**config.mk**
```make
export PLATFORM = asap7
export DESIGN_NAME = instruction_sequencer_flat
export DESIGN_NICKNAME = d
export VERILOG_FILES = /design/src/rtl/instruction_sequencer_if.sv /design/src/rtl/instruction_sequencer.sv /design/src/flat_wrapper.sv
export SDC_FILE = /design/constraint.sdc
export NUM_CORES = 1
export LEC_CHECK = 0
export ABC_AREA = 1
export BUFFER_PORTS_ARGS = -buffer_cell BUFx2_ASAP7_75t_R
export CORE_ASPECT_RATIO = 0.5
export CORE_MARGIN = 2
export CORE_UTILIZATION = 51
export CORNER = BC
export CTS_CLUSTER_SIZE = 14
export DETAILED_ROUTE_END_ITERATION = 6
export PLACE_DENSITY = 0.78
export SYNTH_ARGS = -nofsm -noshare
export SYNTH_HDL_FRONTEND = slang
export SYNTH_SLANG_ARGS = --single-unit
```
**constraint.sdc**
```tcl
# times in ps, capacitances in fF
create_clock -name clk -period 210 [get_ports clk]
set_input_delay 0 -clock clk [delete_from_list [all_inputs] [get_ports clk]]
set_output_delay 0 -clock clk [all_outputs]
set_load 2 [all_outputs]
```
**src/rtl/instruction_sequencer_if.sv**
```systemverilog
// Fetch and data-memory handshake bundle between the sequencer (master) and
// the memory subsystem (slave).
interface instruction_sequencer_if #(
   parameter int INST_W   = 16,
   parameter int I_ADDR_W = 12
);
   logic                imem_req;
   logic [I_ADDR_W-1:0] imem_addr;
   logic                imem_ready;
   logic                imem_rsp_valid;
   logic [INST_W-1:0]   imem_rsp_data;
   logic                dmem_req;
   logic                dmem_ack;

   modport master (
      output imem_req, imem_addr, dmem_req,
      input  imem_ready, imem_rsp_valid, imem_rsp_data, dmem_ack
   );

   modport slave (
      input  imem_req, imem_addr, dmem_req,
      output imem_ready, imem_rsp_valid, imem_rsp_data, dmem_ack
   );
endinterface

```
**src/rtl/instruction_sequencer.sv**
```systemverilog
// Fetch / execute / memory-wait control for a simple processor: owns the
// instruction register, gates decoder write enables and counts retirements.
module instruction_sequencer #(
   parameter int INST_W   = 16,
   parameter int I_ADDR_W = 12,
   parameter int CNT_W    = 16
) (
   input  logic                clk,
   input  logic                rst_n,
   input  logic                run,
   input  logic                halt_req,
   input  logic [I_ADDR_W-1:0] pc_value,
   instruction_sequencer_if.master bus,
   output logic [INST_W-1:0]   instruction,
   input  logic                dec_dmem_we,
   input  logic                dec_dmem_oe,
   output logic                exec_commit,
   output logic                pc_advance,
   output logic                halted,
   output logic [CNT_W-1:0]    retired_count
);

   typedef enum logic [2:0] {
      S_IDLE,
      S_FETCH_REQ,
      S_FETCH_WAIT,
      S_EXECUTE,
      S_MEM_WAIT,
      S_HALT
   } state_t;

   state_t            state_reg, state_next;
   logic [INST_W-1:0] instruction_reg;
   logic [CNT_W-1:0]  count_reg;
   logic              imem_req_reg;
   logic              dmem_req_reg;
   logic              halted_reg;
   logic              retire;
   logic              mem_op;
   logic              capture;

   assign mem_op  = dec_dmem_we | dec_dmem_oe;
   assign capture = (state_reg == S_FETCH_WAIT) && bus.imem_rsp_valid;

   // Retire must be combinational: the commit strobe has to land in the same
   // cycle as the dmem_ack or the non-memory EXECUTE cycle.
   always_comb begin
      state_next = state_reg;
      retire     = 1'b0;
      case (state_reg)
         S_IDLE:       if (run) state_next = S_FETCH_REQ;
         S_FETCH_REQ:  if (bus.imem_ready) state_next = S_FETCH_WAIT;
         S_FETCH_WAIT: if (bus.imem_rsp_valid) state_next = S_EXECUTE;
         S_EXECUTE: begin
            if (mem_op) state_next = S_MEM_WAIT;
            else        retire     = 1'b1;
         end
         S_MEM_WAIT:   if (bus.dmem_ack) retire = 1'b1;
         S_HALT:       state_next = S_HALT;
         default:      state_next = S_IDLE;
      endcase
      if (retire) begin
         if (halt_req)  state_next = S_HALT;
         else if (!run) state_next = S_IDLE;
         else           state_next = S_FETCH_REQ;
      end
   end

   always_ff @(posedge clk or negedge rst_n) begin
      if (!rst_n) begin
         state_reg       <= S_IDLE;
         instruction_reg <= '0;
         count_reg       <= '0;
         imem_req_reg    <= 1'b0;
         dmem_req_reg    <= 1'b0;
         halted_reg      <= 1'b0;
      end else begin
         state_reg    <= state_next;
         imem_req_reg <= (state_next == S_FETCH_REQ);
         dmem_req_reg <= (state_next == S_MEM_WAIT);
         halted_reg   <= (state_next == S_HALT);
         if (capture) instruction_reg <= bus.imem_rsp_data;
         if (retire)  count_reg       <= count_reg + 1'b1;
      end
   end

   assign bus.imem_req  = imem_req_reg;
   assign bus.imem_addr = pc_value;
   assign bus.dmem_req  = dmem_req_reg;
   assign instruction   = instruction_reg;
   assign exec_commit   = retire;
   assign pc_advance    = retire;
   assign halted        = halted_reg;
   assign retired_count = count_reg;

endmodule

```
**src/flat_wrapper.sv**
```systemverilog
// flat-port wrapper written by rule: the top's interface ports become plain ports
module instruction_sequencer_flat 
#(
   parameter int INST_W   = 16,
   parameter int I_ADDR_W = 12,
   parameter int CNT_W    = 16
)
  (clk, rst_n, run, halt_req, pc_value, instruction, dec_dmem_we, dec_dmem_oe, exec_commit, pc_advance, halted, retired_count, bus_imem_req, bus_imem_addr, bus_dmem_req, bus_imem_ready, bus_imem_rsp_valid, bus_imem_rsp_data, bus_dmem_ack);
  instruction_sequencer_if #(.INST_W(INST_W), .I_ADDR_W(I_ADDR_W)) bus_i ();
  input  logic clk;
  input  logic rst_n;
  input  logic run;
  input  logic halt_req;
  input  logic [I_ADDR_W-1:0] pc_value;
  output logic [INST_W-1:0] instruction;
  input  logic dec_dmem_we;
  input  logic dec_dmem_oe;
  output logic exec_commit;
  output logic pc_advance;
  output logic halted;
  output logic [CNT_W-1:0] retired_count;
  output wire logic [$bits(bus_i.imem_req)-1:0] bus_imem_req;
  output wire logic [$bits(bus_i.imem_addr)-1:0] bus_imem_addr;
  output wire logic [$bits(bus_i.dmem_req)-1:0] bus_dmem_req;
  input wire logic [$bits(bus_i.imem_ready)-1:0] bus_imem_ready;
  input wire logic [$bits(bus_i.imem_rsp_valid)-1:0] bus_imem_rsp_valid;
  input wire logic [$bits(bus_i.imem_rsp_data)-1:0] bus_imem_rsp_data;
  input wire logic [$bits(bus_i.dmem_ack)-1:0] bus_dmem_ack;
  assign bus_imem_req = bus_i.imem_req;
  assign bus_imem_addr = bus_i.imem_addr;
  assign bus_dmem_req = bus_i.dmem_req;
  assign bus_i.imem_ready = bus_imem_ready;
  assign bus_i.imem_rsp_valid = bus_imem_rsp_valid;
  assign bus_i.imem_rsp_data = bus_imem_rsp_data;
  assign bus_i.dmem_ack = bus_dmem_ack;
  instruction_sequencer #(.INST_W(INST_W), .I_ADDR_W(I_ADDR_W), .CNT_W(CNT_W)) u_core (.clk(clk), .rst_n(rst_n), .run(run), .halt_req(halt_req), .pc_value(pc_value), .bus(bus_i), .instruction(instruction), .dec_dmem_we(dec_dmem_we), .dec_dmem_oe(dec_dmem_oe), .exec_commit(exec_commit), .pc_advance(pc_advance), .halted(halted), .retired_count(retired_count));
endmodule
```
==> impl_metrics.ini, run 1 <==
[run_status]
status = completed

[floorplanning]
io_pins = 86
die_x_um = 14.92
num_rows = 19
die_h_um = 9.458
coreArea_um2 = 55.68
initial_utilization_pct = 54.57
die_area_um2 = 141.1

[placed_design]
dp_slack_ps = 7.765
io_buffers = 61
dp.cells = 333
dp_hpwl_um = 484.1
gp_congestion = 0.5460

[power]
ir_drop_mv = 13.71
p_leak_nw = 21.66
p_per_area_nw_per_um2 = 28860
p_total_mw = 1.208

[timing]
max_slew_margin_pct = 60.33
tightestPinTransition_ps = 126.9
drv_slew = 0
fin_worst_skew_ps = 2.101
fmaxAchievable_ghz = 4.893
tns_ps = 0
finalCriticalPeriod_ps = 204.4
setup_viol = 0
hold_violations = 0
worst_slack_ps = 5.618
rsz0062_at_grt = false
final.period_utilization_pct = 97.32

[worst_setup_path]
critPathKind = reg2reg
path_max_fanout = 16
worstSetupStartpointType = flip-flop
critPathRequiredTime_ps = 238
critPathCaptureType = flip-flop
cp.arrival_ps = 232

[final_layout]
diodes = 0
drive_gt1_share_pct = 46.01
layout-area-overhead-vs-synth_pct = 37.81
stdcell_count = 401
nNetsFinal = 399

[cts]
cts_tree = built
cts_buffers = 5
clk_path_buf_depth = 2
clock_latency_ps = 41
clk_pin_slew_ps = 16
cts_max_level = 2
cts_sinks = 38
ctsRootBufferMaster = BUFx4
post_cts_resized = 0

[detailed_routing]
num_vias = 2396
ant_nets = 0
initialDrtViolationCount = 52
wl_m2_um = 252
dr_wl_m3_um = 347
drc = 0
drt_wl_total_um = 705
routed.top_layer = M5
avgRoutedWirePerCell_um = 1.758
vias_per_cell = 5.975
wl_m4_um = 57
first_pass_iters = 3

[synthesis]
synth_top_area_share_pct = 47.41
yosysWarnings = 1
ys_seq_area_share_pct = 47.41
ys_ff_latch = 38
synthTopCellsByArea = DFFASRHQNx1 (47%), AO21x1 (5.8%), AND3x1 (5.5%)
synth_area_leader_cell = DFFASRHQNx1
ys.flop_type = DFFASRHQNx1
synth_comb_area_leader = simple AND/OR/NAND/NOR gates
synth.distinct_cells = 28
syn_inst = 212
synth-async-reset-ratio_pct = 100.0
synthAdderAreaFrac_pct = 0
synthSimpleGateAreaFrac_pct = 23.90
synth_xor_area_share_pct = 5.278
synth_compound_area_share_pct = 10.84
avgSynthCellArea_um2 = 0.1433
syn_area_um2 = 30.39
ys_top_cells_by_count = DFFASRHQNx1 (38), INVx1 (38), AO21x1 (20)

[global_route]
grt_pass1_vias = 2266
grt_usage_pct = 6.083
gr-total-overflow = 0
grt_max_degree = 39
grt_pass1_wl_um = 1125

[min_path]
worstHoldPathType = in2out

[run]
drv_cap = 0
## worst max-delay path: stages (launching register included)
cell,delay (ps)
DFFASRHQNx1,62
BUFx3,21
AND3x1,28
BUFx3,27
AND3x1,22
BUFx2,14
AO21x1,12
## repair_timing
action / 4_1_cts / 5_1_grt
endpoints found under the setup margin: 0 / 4
hold buffers: 56 / 0
hold endpoints to repair: 60 / 0
setup buffers: 0 / 4
## where the power goes
group / internal (mW) / switching [mW]
logic: 0.271 / 0.322
clock network: 0.116 / 0.0870
registers: 0.365 / 0.0480
total: 0.752 / 0.456
## metrics by stage
step	util [%]	hold slack [ps]	instance area [µm²]
final	75.20	0.04113	41.87
after global routing	75.20	0.05365	41.87
after CTS	74.37	0.04118	41.41
after detailed placement	65.25	0.04118	36.33
after global placement	65.25	0.04118	36.33
after floorplan	-	-16.90	32.00
## logic make-up (layout without fill, tap and decap cells)
kind of cell | after synthesis | count (layout)
AOI/OAI and AO/OA | 32 | 32
xor gates and xnor gates | 10 | 10
buffers and inverters | 64 | 178
DFF | 38 | 38
other | 1 | 38
and+or+nand+nor | 67 | 67
## metal layers
| layer | GRT usage (%) | vias to the layer above |
|---|---|---|
| M1 | - | 904 |
| M2 | 12.05 | 1279 |
| M3 | 12.66 | 149 |
| M4 | 2.191 | 64 |
| M5 | 2.770 | 0 |
| M6 | 0 | 0 |
| M7 | 0 | - |
## final cells by class
class	instances	area, µm²
Sequential cell	38	14.41
Fill cell	289	13.81
Multi-Input combinational cell	109	12.16
Timing Repair Buffer	127	9.521
Inverter	43	2.027
Tie cell	38	1.662
Tap cell	38	1.108
Clock buffer	8	0.9914
## final timing paths
path | slack (ps) | end | depth (start not counted) | start
worst min register to register | 42 | u_core.retired_count[10]$_DFFE_PN0P_ | 1 | u_core.retired_count[10]$_DFFE_PN0P_
worst max-delay path | 6 | u_core.instruction[11]$_DFFE_PN0P_ | 6 | u_core.state_reg[2]$_DFF_PN0_
worst min-delay path | 0.04 | bus_imem_addr[1] | 0 | pc_value[1]
min in group asynchronous | 2 | u_core.retired_count[6]$_DFFE_PN0P_ | 3 | rst_n
worst max register to register | 6 | u_core.instruction[11]$_DFFE_PN0P_ | 6 | u_core.state_reg[2]$_DFF_PN0_
max in group asynchronous | 180 | u_core.instruction[13]$_DFFE_PN0P_ | 3 | rst_n
## cells in the final DEF (no fill, tap or decap), drive strengths merged
cell,count
AO21,20
NAND2,14
AOI21,2
OA21,2
NOR2,19
AND2,2
AND3,19
NAND3,6
TIEHI,38
OAI21,4
BUF,135
AOI22,1
NOR3,2
INV,43
AOI211,2
AO22,1
OR3,1
XOR2,10
OR4,3
AND4,1
DFFASRHQN,38
No activity file was read; power rests on OpenSTA's default activity.
==> run 2, diff against run 1 <==
ABC_AREA = unset   (was 1)
CORE_UTILIZATION = 50   (was 51)
==> run 2 against run 1 <==
Compared with the run above: register-to-register slack is essentially flat; critical path type unchanged; synthesized cell count fell by 8.5%; count of clock-buffer cells in the layout unchanged; highest routed layer unchanged; final area decreased by 7.7%; non-clock buffer count shrank 4; critical endpoint is now u_core.bus.dmem_req$_DFF_PN0_; cell count fell by 5.5%; the flow now finishes with violations (negative hold slack); via count down 11%; sequential power rose by 11%.
==> impl_metrics.ini, run 2 <==
[run_status]
status = complete, but fails checks
violations = negative hold slack

[synthesis]
avgSynthCellArea_um2 = 0.1415
synth.distinct_cells = 24
yosysWarnings = 1
syn_inst = 194
ys.flop_type = DFFASRHQNx1
ys_ff_latch = 38
yosysMostFrequentCell = INVx1
synthTopCellsByArea = DFFASRHQNx1 (52%), INVx1 (7.0%), AO21x1 (5.7%)
synth_top_area_share_pct = 52.47
synth_area_leader_cell = DFFASRHQNx1
syn_area_um2 = 27.45
synth-async-reset-ratio_pct = 100.0
ys_top_cells_by_count = INVx1 (44), DFFASRHQNx1 (38), AO21x1 (18), BUFx2 (18), NOR2x1 (16)
ys_seq_area_share_pct = 52.47

[timing]
drv_slew = 0
hold_violations = 3
finalCriticalPeriod_ps = 204.4
fmaxAchievable_ghz = 4.893
final.period_utilization_pct = 97.33
max_slew_margin_pct = 59.62
setup_viol = 0
whs_ps = -0.3545
tightestPinTransition_ps = 129.2
worst_slack_ps = 5.606
rsz0062_at_grt = false
tns_ps = 0
fin_worst_skew_ps = 3.209

[final_layout]
drive_gt1_share_pct = 44.90
layout-area-overhead-vs-synth_pct = 40.73
seqCellArea_um2 = 14.41
fin_area_um2 = 38.64
diodes = 0
fillCellCount = 248
finish.utilization_pct = 76.28
layout_commonest_cell = BUFx2
multi_input_area_um2 = 9.623
nNetsFinal = 379
most-common-layout-cells = BUFx2 (122), INVx1 (44), DFFASRHQNx1 (38), TIEHIx1 (38), AO21x1 (18)

[min_path]
worstHoldPathType = in2async

[placed_design]
dp_hpwl_um = 430.5
dpl_cell_area_um2 = 33.78
gp_congestion = 0.4948
dp_slack_ps = 13.67
io_buffers = 61

[global_route]
gr-total-overflow = 0
grt_max_degree = 39
grt_usage_pct = 5.616
grt_pass1_vias = 2097
grt_pass1_wl_um = 987

[cts]
cts_setup_buffers = 0
clock_latency_ps = 38
cts_max_level = 2
cts_buffers = 5
cts_hold_buf = 55
cts_sinks = 38
cts_tree = built
clk_pin_slew_ps = 26
ctsRootBufferMaster = BUFx2
post_cts_resized = 0
clk_path_buf_depth = 2

[worst_setup_path]
rrSetupSlack_ps = 6
path_max_fanout = 4
reg2reg_from = u_core.state_reg[0]$_DFF_PN0_
worstSetupStartpointType = flip-flop
r2r_end = u_core.bus.dmem_req$_DFF_PN0_
cp.arrival_ps = 231
reg2reg_depth = 8
critPathRequiredTime_ps = 237
critPathCaptureType = flip-flop
critPathKind = reg2reg

[floorplanning]
initial_utilization_pct = 54.20
coreArea_um2 = 50.65
die_h_um = 9.240
io_pins = 86
die_area_um2 = 133.8
num_rows = 18
die_x_um = 14.48

[power]
ir_drop_mv = 16.47
p_leak_nw = 19.03
p_total_mw = 1.236
p_per_area_nw_per_um2 = 31990

[detailed_routing]
drc = 0
ant_nets = 0
avgRoutedWirePerCell_um = 1.591
first_pass_iters = 3
num_vias = 2122
initialDrtViolationCount = 46
vias_per_cell = 5.599
drt_wl_total_um = 603

[run]
drv_cap = 0
run 2: cell types whose count changed after synthesis, sizes merged, moves of 3 or more:
cell,change
OR3,+5
NAND2,-10
NOR2,-3
AND3,-14
XNOR2,+14
OR2,+3
XOR2,-10
AND2,+4
OR4,+6
NAND3,-6
run 2: cell families after synthesis:
| logic type | Yosys count | synth area share, % |
|---|---|---|
| buf+inv | 63 | 12.32 |
| simple gates | 53 | 17.95 |
| flops | 38 | 52.47 |
| compound gates | 25 | 8.550 |
| xor+xnor | 14 | 8.550 |
| other cells | 1 | 0.1593 |
run 2: worst max path at each step:
stage                                                      end  slack, ps                     startpoint
after floorplan            u_core.retired_count[6]$_DFFE_PN0P_         15  u_core.state_reg[1]$_DFF_PN0_
after global placement     u_core.retired_count[6]$_DFFE_PN0P_         16  u_core.state_reg[1]$_DFF_PN0_
after detailed placement  u_core.retired_count[14]$_DFFE_PN0P_         14  u_core.state_reg[1]$_DFF_PN0_
after CTS                        u_core.bus.dmem_req$_DFF_PN0_          7  u_core.state_reg[0]$_DFF_PN0_
after global routing             u_core.bus.dmem_req$_DFF_PN0_        0.7  u_core.state_reg[0]$_DFF_PN0_
final                            u_core.bus.dmem_req$_DFF_PN0_          6  u_core.state_reg[0]$_DFF_PN0_
run 2: layout make-up:
type	count	share of cell area [%]
Sequential cell	38	37.28
Multi-Input combinational cell	92	24.91
Timing Repair Buffer	123	23.62
Inverter	44	4.981
Tie cell	38	4.302
Tap cell	36	2.717
Clock buffer	8	2.189
run 2: worst max-delay path: stages (launching register included):
cell and delay (ps):
DFFASRHQNx1 48, BUFx3 18, INVx1 9, OA211x2 28, OR4x1 29, AO21x1 22
BUFx2 17, AOI21x1 8, BUFx2 14
run 2: metrics by stage:
stage,cells,hold slack (ps)
2_1_floorplan,231,-16.90
3_3_place_gp,316,0.04118
3_5_place_dp,316,0.04118
4_1_cts,379,0.04118
5_1_grt,379,0.05473
6_report,379,-0.3545
run 2: power breakdown:
group,internal [mW],leakage [nW],switching (mW)
logic,0.327,14.1,0.271
clock network,0.0916,0.641,0.0882
registers,0.386,4.34,0.0729
total,0.804,19.0,0.432
run 2: routing by layer:
layer / wire length (µm) / vias to the layer above / GRT usage (%)
M1: - / 829 / -
M2: 194 / 1100 / 10.85
M3: 310 / 128 / 11.59
M4: 43 / 65 / 1.690
M5: 54 / 0 / 3.340
M6: 0 / 0 / 0
M7: 0 / - / 0
==> run 3, diff against run 2 <==
--- a/config.mk
+++ b/config.mk
@@ -11,7 +11,9 @@
 export CORE_UTILIZATION = 50
 export CORNER = BC
+export CTS_BUF_LIST = BUFx16f_ASAP7_75t_R
 export CTS_CLUSTER_SIZE = 14
 export DETAILED_ROUTE_END_ITERATION = 6
 export PLACE_DENSITY = 0.78
+export RECOVER_POWER = 50
 export SYNTH_ARGS = -nofsm -noshare
 export SYNTH_HDL_FRONTEND = slang
==> constraint.sdc (replaced) <==
# times in ps, capacitances in fF
create_clock -name clk -period 210 [get_ports clk]
set_input_delay 0 -clock clk [delete_from_list [all_inputs] [get_ports clk]]
set_output_delay 0 -clock clk [all_outputs]
set_load 5 [all_outputs]
==> run 3 against run 2 <==
Compared with the run above: largest power group unchanged; cell count is 5.8% lower; critical endpoint is now u_core.retired_count[14]$_DFFE_PN0P_; the run now ends clean; first-iteration DRC count down 33%; maximum frequency is 3.2% higher.
==> impl_metrics.ini, run 3 (synthesis gave the netlist of run 2 again) <==
[cts]
cts_tree = built
cts_buffers = 5
clock_latency_ps = 31
ctsRootBufferMaster = BUFx16f
clk_pin_slew_ps = 8
cts_setup_buffers = 0
post_cts_resized = 0
clk_path_buf_depth = 2
cts_sinks = 38
cts_max_level = 2

[worst_setup_path]
critPathSlowestCell = DFFASRHQNx1
crit_buf_inv = 0
critPathRequiredTime_ps = 227
critPathKind = reg2reg
worstSetupStartpointType = flip-flop
cp_cell_sequence = OR4x1 -> OR2x2 -> AO21x2 -> OR5x1 -> XNOR2x2
critPathTopFamily = simple AND/OR/NAND/NOR gates
cpPeakStageDelay_ps = 44
path_max_fanout = 11
cp.arrival_ps = 215
critPathCaptureType = flip-flop
rrSetupSlack_ps = 12

[min_path]
worstHoldPathType = in2out

[global_route]
grt_usage_pct = 5.272
grt_pass1_wl_um = 922
grt_max_degree = 39
gr-total-overflow = 0
grt_pass1_vias = 1932

[power]
seqPwrFrac_pct = 32.4
p_comb_share_pct = 44.3
ir_drop_mv = 17.93
power.internal_mw = 0.8866
p_leak_nw = 19.15
p_total_mw = 1.426
swShare_pct = 37.85
p_clk_share_pct = 23.2
switching_power_mw = 0.5399
p_per_area_nw_per_um2 = 37590

[placed_design]
io_buffers = 61
dp_hpwl_um = 430.5
dp_slack_ps = 13.67
dpl_cell_area_um2 = 33.78
gp_congestion = 0.4948

[detailed_routing]
ant_nets = 0
num_vias = 2024
drt_wl_total_um = 572
vias_per_cell = 5.669
first_pass_iters = 3
drc = 0
initialDrtViolationCount = 31
avgRoutedWirePerCell_um = 1.602

[floorplanning]
io_pins = 86
num_rows = 18
die_h_um = 9.240
die_x_um = 14.48
die_area_um2 = 133.8
initial_utilization_pct = 54.20
coreArea_um2 = 50.65

[timing]
final.period_utilization_pct = 94.30
finalCriticalPeriod_ps = 198.0
hold_violations = 0
drv_slew = 0
setup_viol = 0
max_slew_margin_pct = 60.39
rsz0062_at_grt = false
worst_slack_ps = 11.97
tightestPinTransition_ps = 126.8
fin_worst_skew_ps = 1.926
tns_ps = 0
fmaxAchievable_ghz = 5.050

[final_layout]
layout-area-overhead-vs-synth_pct = 38.24
layout_commonest_cell = BUFx2
most-common-layout-cells = BUFx2 (94), INVx1 (45), DFFASRHQNx1 (38), TIEHIx1 (38), AO21x1 (18)
diodes = 0
fin_area_um2 = 37.95
drive_gt1_share_pct = 40.81
nNetsFinal = 357

[run_status]
status = completed

[run]
drv_cap = 0
==> run 3: cell types whose count changed in the layout (fill, tap and decap cells not counted) <==
cell     change
BUFx2       -28
INVx2        +2
BUFx8        -1
BUFx16f      +5
INVx1        +1
BUFx12       -1
==> run 3: final cells by class <==
class	count	area (µm²)
multi-input combinational	92	9.623
timing repair buffer	101	7.523
sequential	38	14.41
fill	255	12.70
clock buffer	5	1.604
inverter	44	1.925
tie	38	1.662
clock inverter	3	0.1604
tap	36	1.050
==> run 3: power by group through the flow <==
| stage | clock, mW | sequential (mW) | combinational (mW) |
|---|---|---|---|
| floorplan | 0 | 0.465 | 0.465 |
| global placement | 0 | 0.463 | 0.616 |
| detailed placement | 0 | 0.466 | 0.622 |
| CTS | 0.334 | 0.463 | 0.638 |
| global route | 0.343 | 0.469 | 0.661 |
| finish | 0.331 | 0.463 | 0.633 |
==> run 3: worst reg2reg max path: cells and delay by family, from the launching register on <==
family,cells,stage delay (ps)
DFF,1,44
AOI/OAI and AO/OA,1,29
xor gates and xnor gates,1,22
and+or+nand+nor,3,89
==> run 3: path summary, 6_finish.rpt <==
path                       depth (start not counted)                                   end                                 start
setup reg to reg                                   5  u_core.retired_count[14]$_DFFE_PN0P_         u_core.state_reg[1]$_DFF_PN0_
setup / recovery                                   5  u_core.retired_count[14]$_DFFE_PN0P_         u_core.state_reg[1]$_DFF_PN0_
hold reg to reg                                    2  u_core.retired_count[15]$_DFFE_PN0P_  u_core.retired_count[15]$_DFFE_PN0P_
min in group asynchronous                          2     u_core.instruction[9]$_DFFE_PN0P_                                 rst_n
max in group asynchronous                          2         u_core.state_reg[1]$_DFF_PN0_                                 rst_n
hold / removal                                     0                      bus_imem_addr[2]                           pc_value[2]
==> run 3: metrics by stage <==
| stage | utilization (%) | hold WS (ps) | instances |
|---|---|---|---|
| after floorplan | - | -16.90 | 231 |
| after global placement | 66.70 | 0.1027 | 316 |
| after detailed placement | 66.70 | 0.1027 | 316 |
| after CTS | 74.93 | 0.1027 | 357 |
| after global routing | 74.93 | 0.1341 | 357 |
| final | 74.93 | 0.1024 | 357 |
==> run 3: what timing repair did <==
action	CTS	global route
hold buffers	33	0
endpoints found under the setup margin	0	0
endpoints found under the hold margin	56	0
==> run 3: layer usage <==
layer	track usage (%)	up-vias	routed length, µm
M3	10.98	122	294
M1	-	785	-
M7	0	-	0
M6	0	0	0
M4	1.661	57	42
M2	10.39	1060	188
M5	2.703	0	47
